==> src/rtl/mem_arbiter.sv <==
// rtl/mem_arbiter.sv - fetch/data arbiter and access sequencer for the shared unified memory
module mem_arbiter #(
    parameter int DEPTH        = 8,
    parameter int STARVE_LIMIT = 4
) (
    input  logic        clk,
    input  logic        rst,
    input  logic        if_req,
    input  logic [7:0]  if_addr,
    output logic        if_gnt,
    output logic        if_valid,
    output logic [15:0] if_rdata,
    output logic        if_err,
    input  logic        dm_req,
    input  logic        dm_we,
    input  logic [7:0]  dm_addr,
    input  logic [15:0] dm_wdata,
    output logic        dm_gnt,
    output logic        dm_valid,
    output logic [15:0] dm_rdata,
    output logic        dm_err,
    output logic [7:0]  mem_addr,
    output logic [15:0] mem_din,
    output logic        mem_we,
    input  logic [15:0] mem_dout,
    output logic        busy
);

    localparam logic [8:0] DEPTH_W = 9'(DEPTH);
    localparam logic [3:0] LIMIT   = 4'(STARVE_LIMIT);

    typedef enum logic {IDLE, ACCESS} state_t;

    state_t      state;
    logic [3:0]  starve_cnt;
    logic        win_dm;
    logic        oor;
    logic        pick_dm;
    logic [7:0]  sel_addr;
    logic        sel_oor;
    logic [15:0] rd_value;

    // Data wins ties unless the pending fetch has already lost LIMIT times in a row.
    always_comb begin
        pick_dm  = dm_req && !(if_req && starve_cnt == LIMIT);
        sel_addr = pick_dm ? dm_addr : if_addr;
        sel_oor  = {1'b0, sel_addr} >= DEPTH_W;
        rd_value = oor ? 16'hFFFF : mem_dout;
    end

    always_ff @(posedge clk or posedge rst) begin
        if (rst) begin
            state      <= IDLE;
            starve_cnt <= 4'd0;
            win_dm     <= 1'b0;
            oor        <= 1'b0;
            if_gnt     <= 1'b0;
            if_valid   <= 1'b0;
            if_rdata   <= 16'h0000;
            if_err     <= 1'b0;
            dm_gnt     <= 1'b0;
            dm_valid   <= 1'b0;
            dm_rdata   <= 16'h0000;
            dm_err     <= 1'b0;
            mem_addr   <= 8'h00;
            mem_din    <= 16'h0000;
            mem_we     <= 1'b0;
            busy       <= 1'b0;
        end else begin
            if_gnt   <= 1'b0;
            dm_gnt   <= 1'b0;
            if_valid <= 1'b0;
            dm_valid <= 1'b0;
            if_err   <= 1'b0;
            dm_err   <= 1'b0;
            case (state)
                IDLE: begin
                    if (if_req || dm_req) begin
                        state  <= ACCESS;
                        busy   <= 1'b1;
                        win_dm <= pick_dm;
                        oor    <= sel_oor;
                        if (pick_dm) dm_gnt <= 1'b1;
                        else         if_gnt <= 1'b1;
                        // Out-of-range accesses leave the memory port address untouched.
                        if (!sel_oor) mem_addr <= sel_addr;
                        if (pick_dm)  mem_din  <= dm_wdata;
                        mem_we <= pick_dm && dm_we && !sel_oor;
                        if (pick_dm && if_req) starve_cnt <= starve_cnt + 4'd1;
                        else                   starve_cnt <= 4'd0;
                    end else begin
                        starve_cnt <= 4'd0;
                    end
                end
                ACCESS: begin
                    state  <= IDLE;
                    busy   <= 1'b0;
                    mem_we <= 1'b0;
                    if (win_dm) begin
                        dm_valid <= 1'b1;
                        dm_err   <= oor;
                        dm_rdata <= rd_value;
                    end else begin
                        if_valid <= 1'b1;
                        if_err   <= oor;
                        if_rdata <= rd_value;
                    end
                end
                default: state <= IDLE;
            endcase
        end
    end

endmodule
==> config.mk <==
export PLATFORM = asap7
export DESIGN_NAME = mem_arbiter
export DESIGN_NICKNAME = d
export VERILOG_FILES = /design/src/rtl/mem_arbiter.sv
export SDC_FILE = /design/constraint.sdc
export NUM_CORES = 1
export LEC_CHECK = 0
export ABC_CLOCK_PERIOD_IN_PS = 1057
export BUFFER_PORTS_ARGS = -buffer_cell BUFx4_ASAP7_75t_R
export CAP_MARGIN = 10
export CELL_PAD_IN_SITES_DETAIL_PLACEMENT = 0
export CELL_PAD_IN_SITES_GLOBAL_PLACEMENT = 1
export CORE_ASPECT_RATIO = 1.75
export CORE_MARGIN = 1
export CORE_UTILIZATION = 44
export CORNER = WC
export DETAILED_ROUTE_END_ITERATION = 12
export PLACE_DENSITY = 0.92
export SYNTH_ARGS = -nofsm -noshare
export SYNTH_HDL_FRONTEND = slang
export SYNTH_SLANG_ARGS = --single-unit
==> constraint.sdc <==
# times in ps, capacitances in fF
create_clock -name clk -period 1057 [get_ports clk]
set_clock_uncertainty 5 [all_clocks]
set_input_delay 158.55 -clock clk [delete_from_list [all_inputs] [get_ports clk]]
set_output_delay 158.55 -clock clk [all_outputs]
set_load 10 [all_outputs]
Word level (Yosys, flattened, before mapping)
Index checks and enable logic that the tools add are counted.

Add/subtract/negate cells: 1. Order comparisons: 1. Equal/unequal tests: 2. Multiplexer cells: 24. Bitwise logic cells: 3. Reductions and logical operators: 13.

Operator list (count): 1-bit 2-to-1 mux (17); 16-bit 2-to-1 mux (1); 8-bit by 4-bit >= comparator with 1-bit output, second input constant (1); 4-bit 2-to-1 mux (2); 8-bit 2-to-1 mux (1); 1-bit case mux with 2 select lines (3); 2-bit AND reduction (3); 3-bit AND reduction (2); 1-bit logical AND (5); 4-bit by 1-bit adder with 4-bit output, second input constant (1); 4-bit by 3-bit == test with 1-bit output, second input constant (1); 1-bit inverter (3); 1-bit logical NOT (2); 2-bit != test, second input constant (1); 1-bit logical OR (1).

Register bits after elaboration: 71. Input port bits: 53.

Depth between registers and ports, before layout
Gate-level depths: netlist (run 1).

Word-level depth: 10. Mapped depth: 7.

Worst setup path before layout (run 1)
OpenSTA, ideal clock, no wires.

Path kind: input-to-reg. Start: input if_req. End: register starve_cnt[3]. Setup time: 33.9 ps. Arrival time: 361.2 ps. Setup slack: 656.9 ps. Stages: 5. Path buffers: 0. Cells stage by stage: NAND3x2 OA31x2 AND2x4 AND5x1 AO21x2.

Cells in the longest elaborated chain, start to end: 6. Elaborated cells on any way between the ends: 7. Those cells by class: mux: 2; reduce/logical: 5.

RTL lines: from (decl) (RTL line 8) `input logic if_req,`; 1-bit logical AND (RTL line 45) `pick_dm = dm_req && !(if_req && starve_cnt == LIMIT);`; 1-bit logical NOT (RTL line 45); 1-bit logical AND (RTL line 45); 1-bit logical AND (RTL line 89) `if (pick_dm && if_req) starve_cnt <= starve_cnt + 4'd1;`; 4-bit 2-to-1 mux (RTL line 89); 4-bit 2-to-1 mux (*) (RTL line 78) `if (if_req || dm_req) begin`; to (signal assigned) (RTL line 89); to (decl) (RTL line 35) `logic [3:0] starve_cnt;`.

Mark *: on every way between the ends. The rest lies on a longest branch, timed or not. A chain may end at the register's enable or synchronous reset.

Worst setup path after layout (run 1)
Start: register state. End: register if_rdata[14].

Cells in the longest elaborated chain, start to end: 1.

RTL lines: from (decl) (RTL line 34) `state_t state;`; from (signal assigned) (RTL line 53) `state <= IDLE;`; from (signal assigned) (RTL line 79) `state <= ACCESS;`; from (signal assigned) (RTL line 96) `state <= IDLE;`; 2-bit AND reduction (no source line); to (signal assigned) (RTL line 106) `if_rdata <= rd_value;`; to (decl) (RTL line 12) `output logic [15:0] if_rdata,`.

Every way passes these cells.

==> results.py, run 1 <==
metrics = {
    "sta": {
        "drv_slew": 0,
        "setup-tns-final_ps": 0,
        "period_minus_slack_ps": 505,
        "setup-violations-final": 0,
        "max_slew_margin_pct": 35.5,
        "period_share_pct": 47.8,
        "fmax_mhz": 1980,
        "worst_pin_slew_ps": 206,
        "hold_viol": 0,
        "rsz0062_at_grt": "false",
    },
    "synthesis": {
        "ys_types": 31,
        "syn_avg_cell_area_um2": 0.149,
        "ys_async_sr_fraction_pct": 100,
        "netlist_top_cells_area": "DFFASRHQNx1 57%, OA21x2 12%, INVx1 6.9%, OR3x1 6.9%, AO21x1 4.1%",
        "synth_common_cells": "74 x INVx1, 71 x DFFASRHQNx1, 54 x OA21x2",
        "syn-cell-area_um2": 47.1,
        "syn_inst": 316,
        "synth.top_cell.area_share_pct": 57.1,
        "synth-seq-cells": 71,
        "ys_seq_area_share_pct": 57.1,
        "synth.most_common_cell": "INVx1",
        "synthFlopType": "DFFASRHQNx1",
        "yosys_warnings": 1,
        "post-synth-top-area-cell": "DFFASRHQNx1",
    },
    "global_routing": {
        "grt_max_degree": 43,
        "top_usage_layer": "M3",
        "grt_pass1_wl_mm": 1.62,
        "overflow": 0,
        "grt_pass1_vias": 3404,
        "grt_util_m2_pct": 15.5,
        "grtUsageTotal_pct": 8.18,
        "grt.m3_usage_pct": 17.2,
        "grt.m4_usage_pct": 4.03,
    },
    "clock_tree": {
        "cts-root-buf": "BUFx4",
        "cts_resized": 0,
        "cts_max_path_buffers": 2,
        "cts-hold-fix-buffers": 0,
        "cts_tree": "done",
        "clk_pin_slew_ps": 35,
        "insertion_delay_ps": 91,
        "cts_buffers": 9,
        "htree_levels": 3,
        "cts.sinks": 71,
        "cts_setup_buffers": 0,
    },
    "final_layout": {
        "fin_cells": 602,
        "syn_to_final_growth_pct": 38.4,
        "fin_util_pct": 62.2,
        "nets": 551,
        "postLayoutCellArea_um2": 65.3,
        "drive_gt1_share_pct": 42.8,
        "antennaDiodeCount": 0,
    },
    "die": {
        "dieArea_um2": 154,
        "start_util_pct": 44.9,
        "core-area_um2": 105,
        "die_h_um": 15.7,
        "io_pins": 117,
        "die_w_um": 9.82,
        "row_count": 50,
    },
    "power_and_ir_drop": {
        "pwr-share-seq_pct": 38.3,
        "cellPowerDensity_nw_per_um2": 2550,
        "p_int_mw": 0.102,
        "p_leak_nw": 726,
        "pwr-share-clk_pct": 25.1,
        "pwr-share-comb_pct": 36.6,
        "swShare_pct": 38.1,
        "vdd_ir_drop_max_v": 0.000720,
        "p_sw_mw": 0.0635,
    },
    "job": {
        "drv_cap": 0,
    },
    "worst_setup_path": {
        "start_kind": "register",
        "worst_path_largest_cell_delay_ps": 108,
        "cp.required_ps": 1137,
        "slowest_stage": "NAND2x1",
        "path_cells": "BUFx2 > INVx3 > NAND2x1 > INVx2 > OA21x2",
        "worst-path-max-fanout": 26,
        "critPathTopFamily": "buffers and inverters",
        "cp.arrival_ps": 585,
        "worst-path-buf-inv": 3,
        "crit_path_end_kind": "register",
        "critPathKind": "reg -> reg",
    },
    "hold_path": {
        "hp-class": "reg -> reg",
    },
    "route": {
        "wl_per_cell_um": 1.67,
        "drt_iter0_drc": 37,
        "wl_mm": 1.00,
        "via_per_inst": 5.62,
        "drcViolationCount": 0,
        "vias": 3382,
        "ant_nets": 0,
        "first_pass_iters": 3,
    },
    "placement": {
        "port-buffer-count": 116,
        "placed_area_um2": 63.6,
        "dp_cells": 587,
        "dp_hpwl_um": 776,
        "gp_congestion": 0.530,
    },
    "status": {
        "status": "completed",
    },
}
## metrics by stage
step	power [mW]	hold WS (ps)	setup slack, ps
finish	0.167	87.9	552
global route	0.171	94.6	536
CTS	0.167	89.2	557
detailed placement	0.126	89.7	538
global placement	0.126	89.6	540
floorplan	0.111	83.5	569
## sequential cells by signal (all words and copies together), names as in the netlist, 4 cells and up
signal,flops
dm_rdata,16
if_rdata,16
mem_addr,8
mem_din,16
starve_cnt,4
## worst reg2reg max path, stage delays in order (launching register included)
cell and delay (ps):
DFFASRHQNx1 84, BUFx2 92, INVx3 53, NAND2x1 108, INVx2 95, OA21x2 64
## routing by layer
metal	vias up	routed length [um]
M1	1289	-
M2	1813	334
M3	224	517
M4	56	107
M5	0	44
M6	0	0
M7	-	0
## kinds of logic after synthesis
logic type             share of synthesized area [%]
buffers and inverters                           10.5
AO/OA/AOI/OAI                                   18.0
flip-flops                                      57.1
AND/OR/NAND/NOR                                 14.3
other                                         0.0928
## cells in the final DEF, fill, tap and decap left out, types with 2 or more instances in the layout
| cell | synthesis | routed |
|---|---|---|
| AND3x4 | 2 | 2 |
| OA21x2 | 54 | 54 |
| INVx2 | 2 | 3 |
| OR3x1 | 37 | 37 |
| TIEHIx1 | 1 | 71 |
| DFFASRHQNx1 | 71 | 71 |
| NAND2x1 | 2 | 2 |
| AND3x1 | 3 | 3 |
| BUFx4 | 0 | 125 |
| INVx1 | 74 | 72 |
| AND2x4 | 4 | 4 |
| OR5x1 | 2 | 2 |
| INVx3 | 1 | 4 |
| BUFx10 | 0 | 2 |
| NOR2x1 | 4 | 4 |
| BUFx2 | 8 | 2 |
| AND2x2 | 8 | 8 |
| AO21x1 | 22 | 22 |
| AO21x2 | 2 | 2 |
## power groups by stage
| stage | Clock (mW) | Sequential, mW | Combinational (mW) |
|---|---|---|---|
| after floorplan | 0 | 0.0648 | 0.0459 |
| after global placement | 0 | 0.0652 | 0.0608 |
| after detailed placement | 0 | 0.0653 | 0.0611 |
| after CTS | 0.0423 | 0.0638 | 0.0613 |
| after global routing | 0.0440 | 0.0641 | 0.0631 |
| final | 0.0418 | 0.0638 | 0.0610 |
## layout make-up
type | count | area, um2
Fill cell | 564 | 39.7
Clock inverter | 4 | 0.335
Sequential cell | 71 | 26.9
Timing Repair Buffer | 118 | 12.0
Tie cell | 71 | 3.11
Inverter | 77 | 3.47
Tap cell | 100 | 2.92
Multi-Input combinational cell | 150 | 15.2
Clock buffer | 11 | 1.33
## worst paths after layout
check | from | endpoint | slack [ps] | cells past startpoint
max in group asynchronous | rst | dm_rdata[14] | 738 | 3
worst max register to register | state | if_rdata[14] | 552 | 5
min in group asynchronous | rst | if_rdata[5] | 108 | 2
worst min register to register | win_dm | win_dm | 88 | 1
worst min-delay path | win_dm | win_dm | 88 | 1
worst max-delay path | state | if_rdata[14] | 552 | 5
Note: power is estimated with default switching activity, not from simulation.
==> run 2: changes to the inputs <==
==> config.mk (replaced) <==
export PLATFORM = asap7
export DESIGN_NAME = mem_arbiter
export DESIGN_NICKNAME = d
export VERILOG_FILES = /design/src/rtl/mem_arbiter.sv
export SDC_FILE = /design/constraint.sdc
export NUM_CORES = 1
export LEC_CHECK = 0
export ABC_AREA = 1
export ABC_CLOCK_PERIOD_IN_PS = 494
export BUFFER_PORTS_ARGS = -buffer_cell BUFx4_ASAP7_75t_R
export CAP_MARGIN = 10
export CELL_PAD_IN_SITES_DETAIL_PLACEMENT = 0
export CELL_PAD_IN_SITES_GLOBAL_PLACEMENT = 1
export CORE_ASPECT_RATIO = 1.75
export CORE_MARGIN = 1
export CORE_UTILIZATION = 41
export CORNER = WC
export DETAILED_ROUTE_END_ITERATION = 12
export PLACE_DENSITY = 0.87
export SYNTH_ARGS = -nofsm -noshare
export SYNTH_HDL_FRONTEND = slang
export SYNTH_SLANG_ARGS = --single-unit
==> constraint.sdc (replaced) <==
# times in ps, capacitances in fF
create_clock -name clk -period 494 [get_ports clk]
set_clock_uncertainty 5 [all_clocks]
set_input_delay 74.1 -clock clk [delete_from_list [all_inputs] [get_ports clk]]
set_output_delay 74.1 -clock clk [all_outputs]
set_load 10 [all_outputs]
==> run 2 against run 1 <==
Non-clock buffer count rose by 5. Clock power up 100%. Design area up 1.7%. Power increased to 3.4 times the previous value. Final cell count increased by 4.0%. Largest power group is now combinational cells.
==> results.py, run 2 <==
metrics = {
    "status": {
        "status": "completed",
    },
    "worst_setup_path": {
        "critPathKind": "reg -> reg",
        "cp.required_ps": 550,
        "cp.arrival_ps": 484,
        "worst_path_largest_cell_delay_ps": 137,
        "slowest_stage": "DFFASRHQNx1",
        "crit_path_end_kind": "register",
        "start_kind": "register",
        "worst-path-buf-inv": 0,
        "critPathTopFamily": "simple AND/OR/NAND/NOR gates",
        "worst-path-max-fanout": 8,
        "path_cells": "NAND2x2 > NOR2x1 > AOI21x1 > AOI21x1 > NAND2x2 > AND2x2",
    },
    "placement": {
        "post-place-ws_ps": 70.1,
        "port-buffer-count": 116,
        "dp_hpwl_um": 776,
        "gp_congestion": 0.535,
    },
    "clock_tree": {
        "cts_resized": 0,
        "cts-hold-fix-buffers": 0,
        "cts.sinks": 71,
        "cts_tree": "done",
        "insertion_delay_ps": 89,
        "cts_setup_buffers": 0,
        "htree_levels": 3,
        "cts_max_path_buffers": 2,
        "cts-root-buf": "BUFx4",
        "cts_buffers": 9,
        "clk_pin_slew_ps": 35,
    },
    "power_and_ir_drop": {
        "pwr-share-seq_pct": 32.2,
        "p_sw_mw": 0.254,
        "pwr-share-clk_pct": 15.1,
        "cellPowerDensity_nw_per_um2": 8420,
        "vdd_ir_drop_max_v": 0.00182,
        "p_leak_nw": 649,
        "p_int_mw": 0.304,
        "fin_total_pwr_mw": 0.559,
        "swShare_pct": 45.5,
        "pwr-share-comb_pct": 52.7,
    },
    "route": {
        "ant_nets": 0,
        "wl_per_cell_um": 1.58,
        "via_per_inst": 5.38,
        "drcViolationCount": 0,
        "first_pass_iters": 2,
        "drt_iter0_drc": 79,
        "vias": 3368,
        "wl_um": 987,
    },
    "sta": {
        "worst_pin_slew_ps": 212,
        "period_minus_slack_ps": 427,
        "timing.final.ws_setup_ps": 66.8,
        "holdWs_ps": 15.5,
        "period_share_pct": 86.5,
        "max_slew_margin_pct": 33.7,
        "drv_slew": 0,
        "setup-tns-final_ps": 0,
        "hold_viol": 0,
        "setup-violations-final": 0,
        "rsz0062_at_grt": "false",
        "fmax_mhz": 2340,
    },
    "synthesis": {
        "synth_common_cells": "81 x INVx1, 71 x DFFASRHQNx1, 50 x AO21x1",
        "ys_async_sr_fraction_pct": 100,
        "synth.most_common_cell": "INVx1",
        "synthFlopType": "DFFASRHQNx1",
        "syn_inst": 326,
        "syn_avg_cell_area_um2": 0.145,
        "ys_types": 24,
        "post-synth-top-area-cell": "DFFASRHQNx1",
        "yosys_warnings": 1,
        "netlist_top_cells_area": "DFFASRHQNx1 57%, AO21x1 9.3%, INVx1 7.5%, OA21x2 7.3%, NOR2x1 5.6%",
        "synth-seq-cells": 71,
        "synth.top_cell.area_share_pct": 57.0,
        "syn-cell-area_um2": 47.2,
        "ys_seq_area_share_pct": 57.0,
    },
    "hold_path": {
        "hp-class": "in -> reg",
    },
    "die": {
        "start_util_pct": 41.8,
        "dieArea_um2": 164,
        "core-area_um2": 113,
        "die_h_um": 16.2,
        "io_pins": 117,
        "die_w_um": 10.1,
        "row_count": 52,
    },
    "global_routing": {
        "grt_max_degree": 46,
        "grt_pass1_vias": 3335,
        "grtUsageTotal_pct": 7.74,
        "overflow": 0,
        "grt_pass1_wl_mm": 1.60,
    },
    "final_layout": {
        "syn_to_final_growth_pct": 40.5,
        "nets": 571,
        "layout_common_cells": "125 x BUFx4, 80 x INVx1, 71 x DFFASRHQNx1, 71 x TIEHIx1, 50 x AO21x1",
        "mostFrequentLayoutCell": "BUFx4",
        "largestRegisters": "dm_rdata x16, if_rdata x16, mem_din x16",
        "drive_gt1_share_pct": 36.4,
        "antennaDiodeCount": 0,
    },
    "job": {
        "drv_cap": 0,
    },
}
==> run 2: changes by cell type after synthesis, sizes merged, moves of 3 or more <==
cell	before	now
OR3	37	2
NOR2	5	32
AO21	24	50
OA21	54	34
OAI21	1	12
INV	77	83
NAND2	3	9
BUF	17	12
AND2	12	8
AND3	5	2
AOI21	0	3
==> run 2: cell type report <==
type	instances	area (um2)
Clock inverter	3	0.219
Tap cell	104	3.03
Sequential cell	71	26.9
Timing Repair Buffer	123	12.4
Clock buffer	12	1.34
Inverter	83	3.70
Tie cell	71	3.11
Fill cell	630	46.6
Multi-Input combinational cell	159	15.6
==> run 2: metal layers <==
layer	wire, um	up-vias	track usage, %
M4	103	62	3.82
M5	64	2	3.59
M6	0	0	0
M3	494	216	16.0
M2	325	1780	14.7
M1	-	1308	-
M7	0	-	0
==> run 2: power by group through the flow <==
stage	Combinational [mW]	Clock, mW	Sequential (mW)
5_1_grt	0.304	0.0900	0.182
3_5_place_dp	0.296	0	0.183
2_1_floorplan	0.220	0	0.180
6_report	0.295	0.0844	0.180
4_1_cts	0.297	0.0855	0.180
3_3_place_gp	0.294	0	0.182
==> run 2: worst paths after layout <==
| path | from | endpoint | slack [ps] | depth (start not counted) |
|---|---|---|---|---|
| worst max-delay path | starve_cnt[0] | mem_addr[6] | 67 | 6 |
| worst min-delay path | dm_wdata[12] | mem_din[12] | 15 | 2 |
| worst max register to register | starve_cnt[0] | mem_addr[6] | 67 | 6 |
| worst min register to register | oor | oor | 80 | 1 |
| max in group asynchronous | rst | dm_rdata[2] | 309 | 3 |
| min in group asynchronous | rst | mem_din[14] | 35 | 2 |
==> run 2: logic make-up (layout without fill, tap and decap cells) <==
| kind of cell | after synthesis | after routing | synth area share [%] |
|---|---|---|---|
| AO/OA/AOI/OAI | 102 | 102 | 21.4 |
| XOR/XNOR | 2 | 2 | 0.679 |
| buffers and inverters | 95 | 221 | 9.85 |
| flip-flops | 71 | 71 | 57.0 |
| other | 1 | 71 | 0.0926 |
| AND/OR/NAND/NOR | 55 | 55 | 11.0 |
==> run 2: stage by stage <==
| stage | instance area, um2 | utilization (%) | std cells |
|---|---|---|---|
| 2_1_floorplan | 50.3 | - | 396 |
| 3_3_place_gp | 64.8 | 57.4 | 611 |
| 3_5_place_dp | 64.8 | 57.4 | 611 |
| 4_1_cts | 66.4 | 58.8 | 626 |
| 5_1_grt | 66.4 | 58.8 | 626 |
| 6_report | 66.4 | 58.8 | 626 |
==> run 3: changes to the inputs <==
--- a/config.mk
+++ b/config.mk
@@ -5,7 +5,6 @@
 export SDC_FILE = /design/constraint.sdc
 export NUM_CORES = 1
 export LEC_CHECK = 0
-export ABC_AREA = 1
 export ABC_CLOCK_PERIOD_IN_PS = 494
 export BUFFER_PORTS_ARGS = -buffer_cell BUFx4_ASAP7_75t_R
 export CAP_MARGIN = 10
==> run 3 against run 2 <==
Final cell count shrank 2.6%. Via count increased by 0.65%. Global-route usage rose by 0.30 points. Combinational power shrank 56%. Sequential power is 24% lower. Non-clock buffer count down 1. Power shrank 36%. Sequential share of layout area rose by 0.40 points. Clock power increased by 5.8%. First-iteration DRC count decreased by 11%. Hold slack better by 3.5 ps.
==> results.py, run 3 (same netlist as run 1, synthesis figures left out) <==
metrics = {
    "global_routing": {
        "grt_pass1_wl_mm": 1.68,
        "grt_max_degree": 38,
        "grtUsageTotal_pct": 8.04,
        "overflow": 0,
        "grt_pass1_vias": 3464,
    },
    "die": {
        "start_util_pct": 41.7,
        "io_pins": 117,
        "die_h_um": 16.2,
        "row_count": 52,
        "die_w_um": 10.1,
        "dieArea_um2": 164,
        "core-area_um2": 113,
    },
    "placement": {
        "gp_congestion": 0.532,
        "post-place-ws_ps": 54.1,
        "dp_hpwl_um": 784,
        "port-buffer-count": 116,
        "dp_cells": 595,
        "placed_area_um2": 64.1,
    },
    "sta": {
        "hold_viol": 0,
        "max_slew_margin_pct": 40.4,
        "timing.final.ws_setup_ps": 52.9,
        "fmax_mhz": 2270,
        "rsz0062_at_grt": "false",
        "holdWs_ps": 19.0,
        "setup-violations-final": 0,
        "period_minus_slack_ps": 441,
        "setup-tns-final_ps": 0,
        "period_share_pct": 89.3,
        "worst_pin_slew_ps": 191,
        "drv_slew": 0,
    },
    "route": {
        "wl_m2_um": 333,
        "via_per_inst": 5.56,
        "wl_per_cell_um": 1.67,
        "wl_mm": 1.02,
        "drcViolationCount": 0,
        "first_pass_iters": 4,
        "wl_m3_um": 535,
        "ant_nets": 0,
        "drt_iter0_drc": 70,
        "vias": 3390,
        "routed-wl-m4_um": 110,
    },
    "final_layout": {
        "regArea_um2": 26.9,
        "syn_to_final_growth_pct": 39.5,
        "multi_input_area_um2": 15.2,
        "mostFrequentLayoutCell": "BUFx4",
        "antennaDiodeCount": 0,
        "largestRegisters": "dm_rdata x16, if_rdata x16, mem_din x16",
        "layout_common_cells": "125 x BUFx4, 72 x INVx1, 71 x DFFASRHQNx1, 71 x TIEHIx1, 54 x OA21x2",
        "fin_cells": 610,
        "postLayoutCellArea_um2": 65.7,
        "n_fill_cell": 621,
        "fin_util_pct": 58.2,
        "nets": 555,
        "drive_gt1_share_pct": 43.3,
    },
    "clock_tree": {
        "clk_pin_slew_ps": 37,
        "cts_buffers": 9,
        "cts-hold-fix-buffers": 0,
        "cts_setup_buffers": 0,
        "insertion_delay_ps": 89,
        "cts_tree": "done",
        "cts_resized": 0,
        "htree_levels": 3,
        "cts-root-buf": "BUFx4",
        "cts.sinks": 71,
        "cts_max_path_buffers": 2,
    },
    "worst_setup_path": {
        "r2r_setup_slack_ps": 53,
        "r2r-start": "starve_cnt[1]",
        "worst-path-max-fanout": 12,
        "startpoint": "starve_cnt[1]",
        "crit_path_end_kind": "register",
        "cp.arrival_ps": 501,
        "critPathKind": "reg -> reg",
        "cp.required_ps": 554,
        "start_kind": "register",
    },
    "power_and_ir_drop": {
        "fin_total_pwr_mw": 0.356,
        "p_leak_nw": 732,
        "vdd_ir_drop_max_v": 0.00143,
        "cellPowerDensity_nw_per_um2": 5410,
    },
    "hold_path": {
        "hp-class": "in -> reg",
        "worstHoldStart": "dm_wdata[14]",
    },
    "job": {
        "drv_cap": 0,
    },
    "status": {
        "status": "completed",
    },
}
run 3: metal layers:
layer / up-vias / part of all wire, % / track usage, %
M7: - / 0 / 0
M3: 215 / 52 / 17.3
M4: 54 / 11 / 3.82
M5: 0 / 4.1 / 2.96
M6: 0 / 0 / 0
M2: 1824 / 33 / 15.1
M1: 1297 / - / -
run 3: worst max-delay path, stage by stage, from the launching register on:
cell and delay [ps]:
DFFASRHQNx1 132, NAND3x2 41, OA31x2 82, BUFx2 72, AND3x1 49, OA21x2 34
run 3: power by group:
group	switching [mW]	leakage [nW]	internal, mW
Clock	0.0473	28.6	0.0420
Combinational	0.0821	513	0.0482
Sequential	0.00645	190	0.129
Total	0.136	732	0.219
run 3: layout make-up:
| type | count | share of cell area [%] |
|---|---|---|
| Clock inverter | 4 | 0.510 |
| Multi-Input combinational cell | 150 | 23.1 |
| Tie cell | 71 | 4.72 |
| Timing Repair Buffer | 122 | 18.8 |
| Sequential cell | 71 | 40.9 |
| Inverter | 77 | 5.28 |
| Clock buffer | 11 | 2.02 |
| Tap cell | 104 | 4.61 |
run 3: final timing paths:
| path | to | cells after the start |
|---|---|---|
| max | starve_cnt[1] | 5 |
| min in group asynchronous | mem_din[4] | 2 |
| min reg2reg | win_dm | 1 |
| min | mem_din[14] | 2 |
| max in group asynchronous | oor | 3 |
| max reg2reg | starve_cnt[1] | 5 |
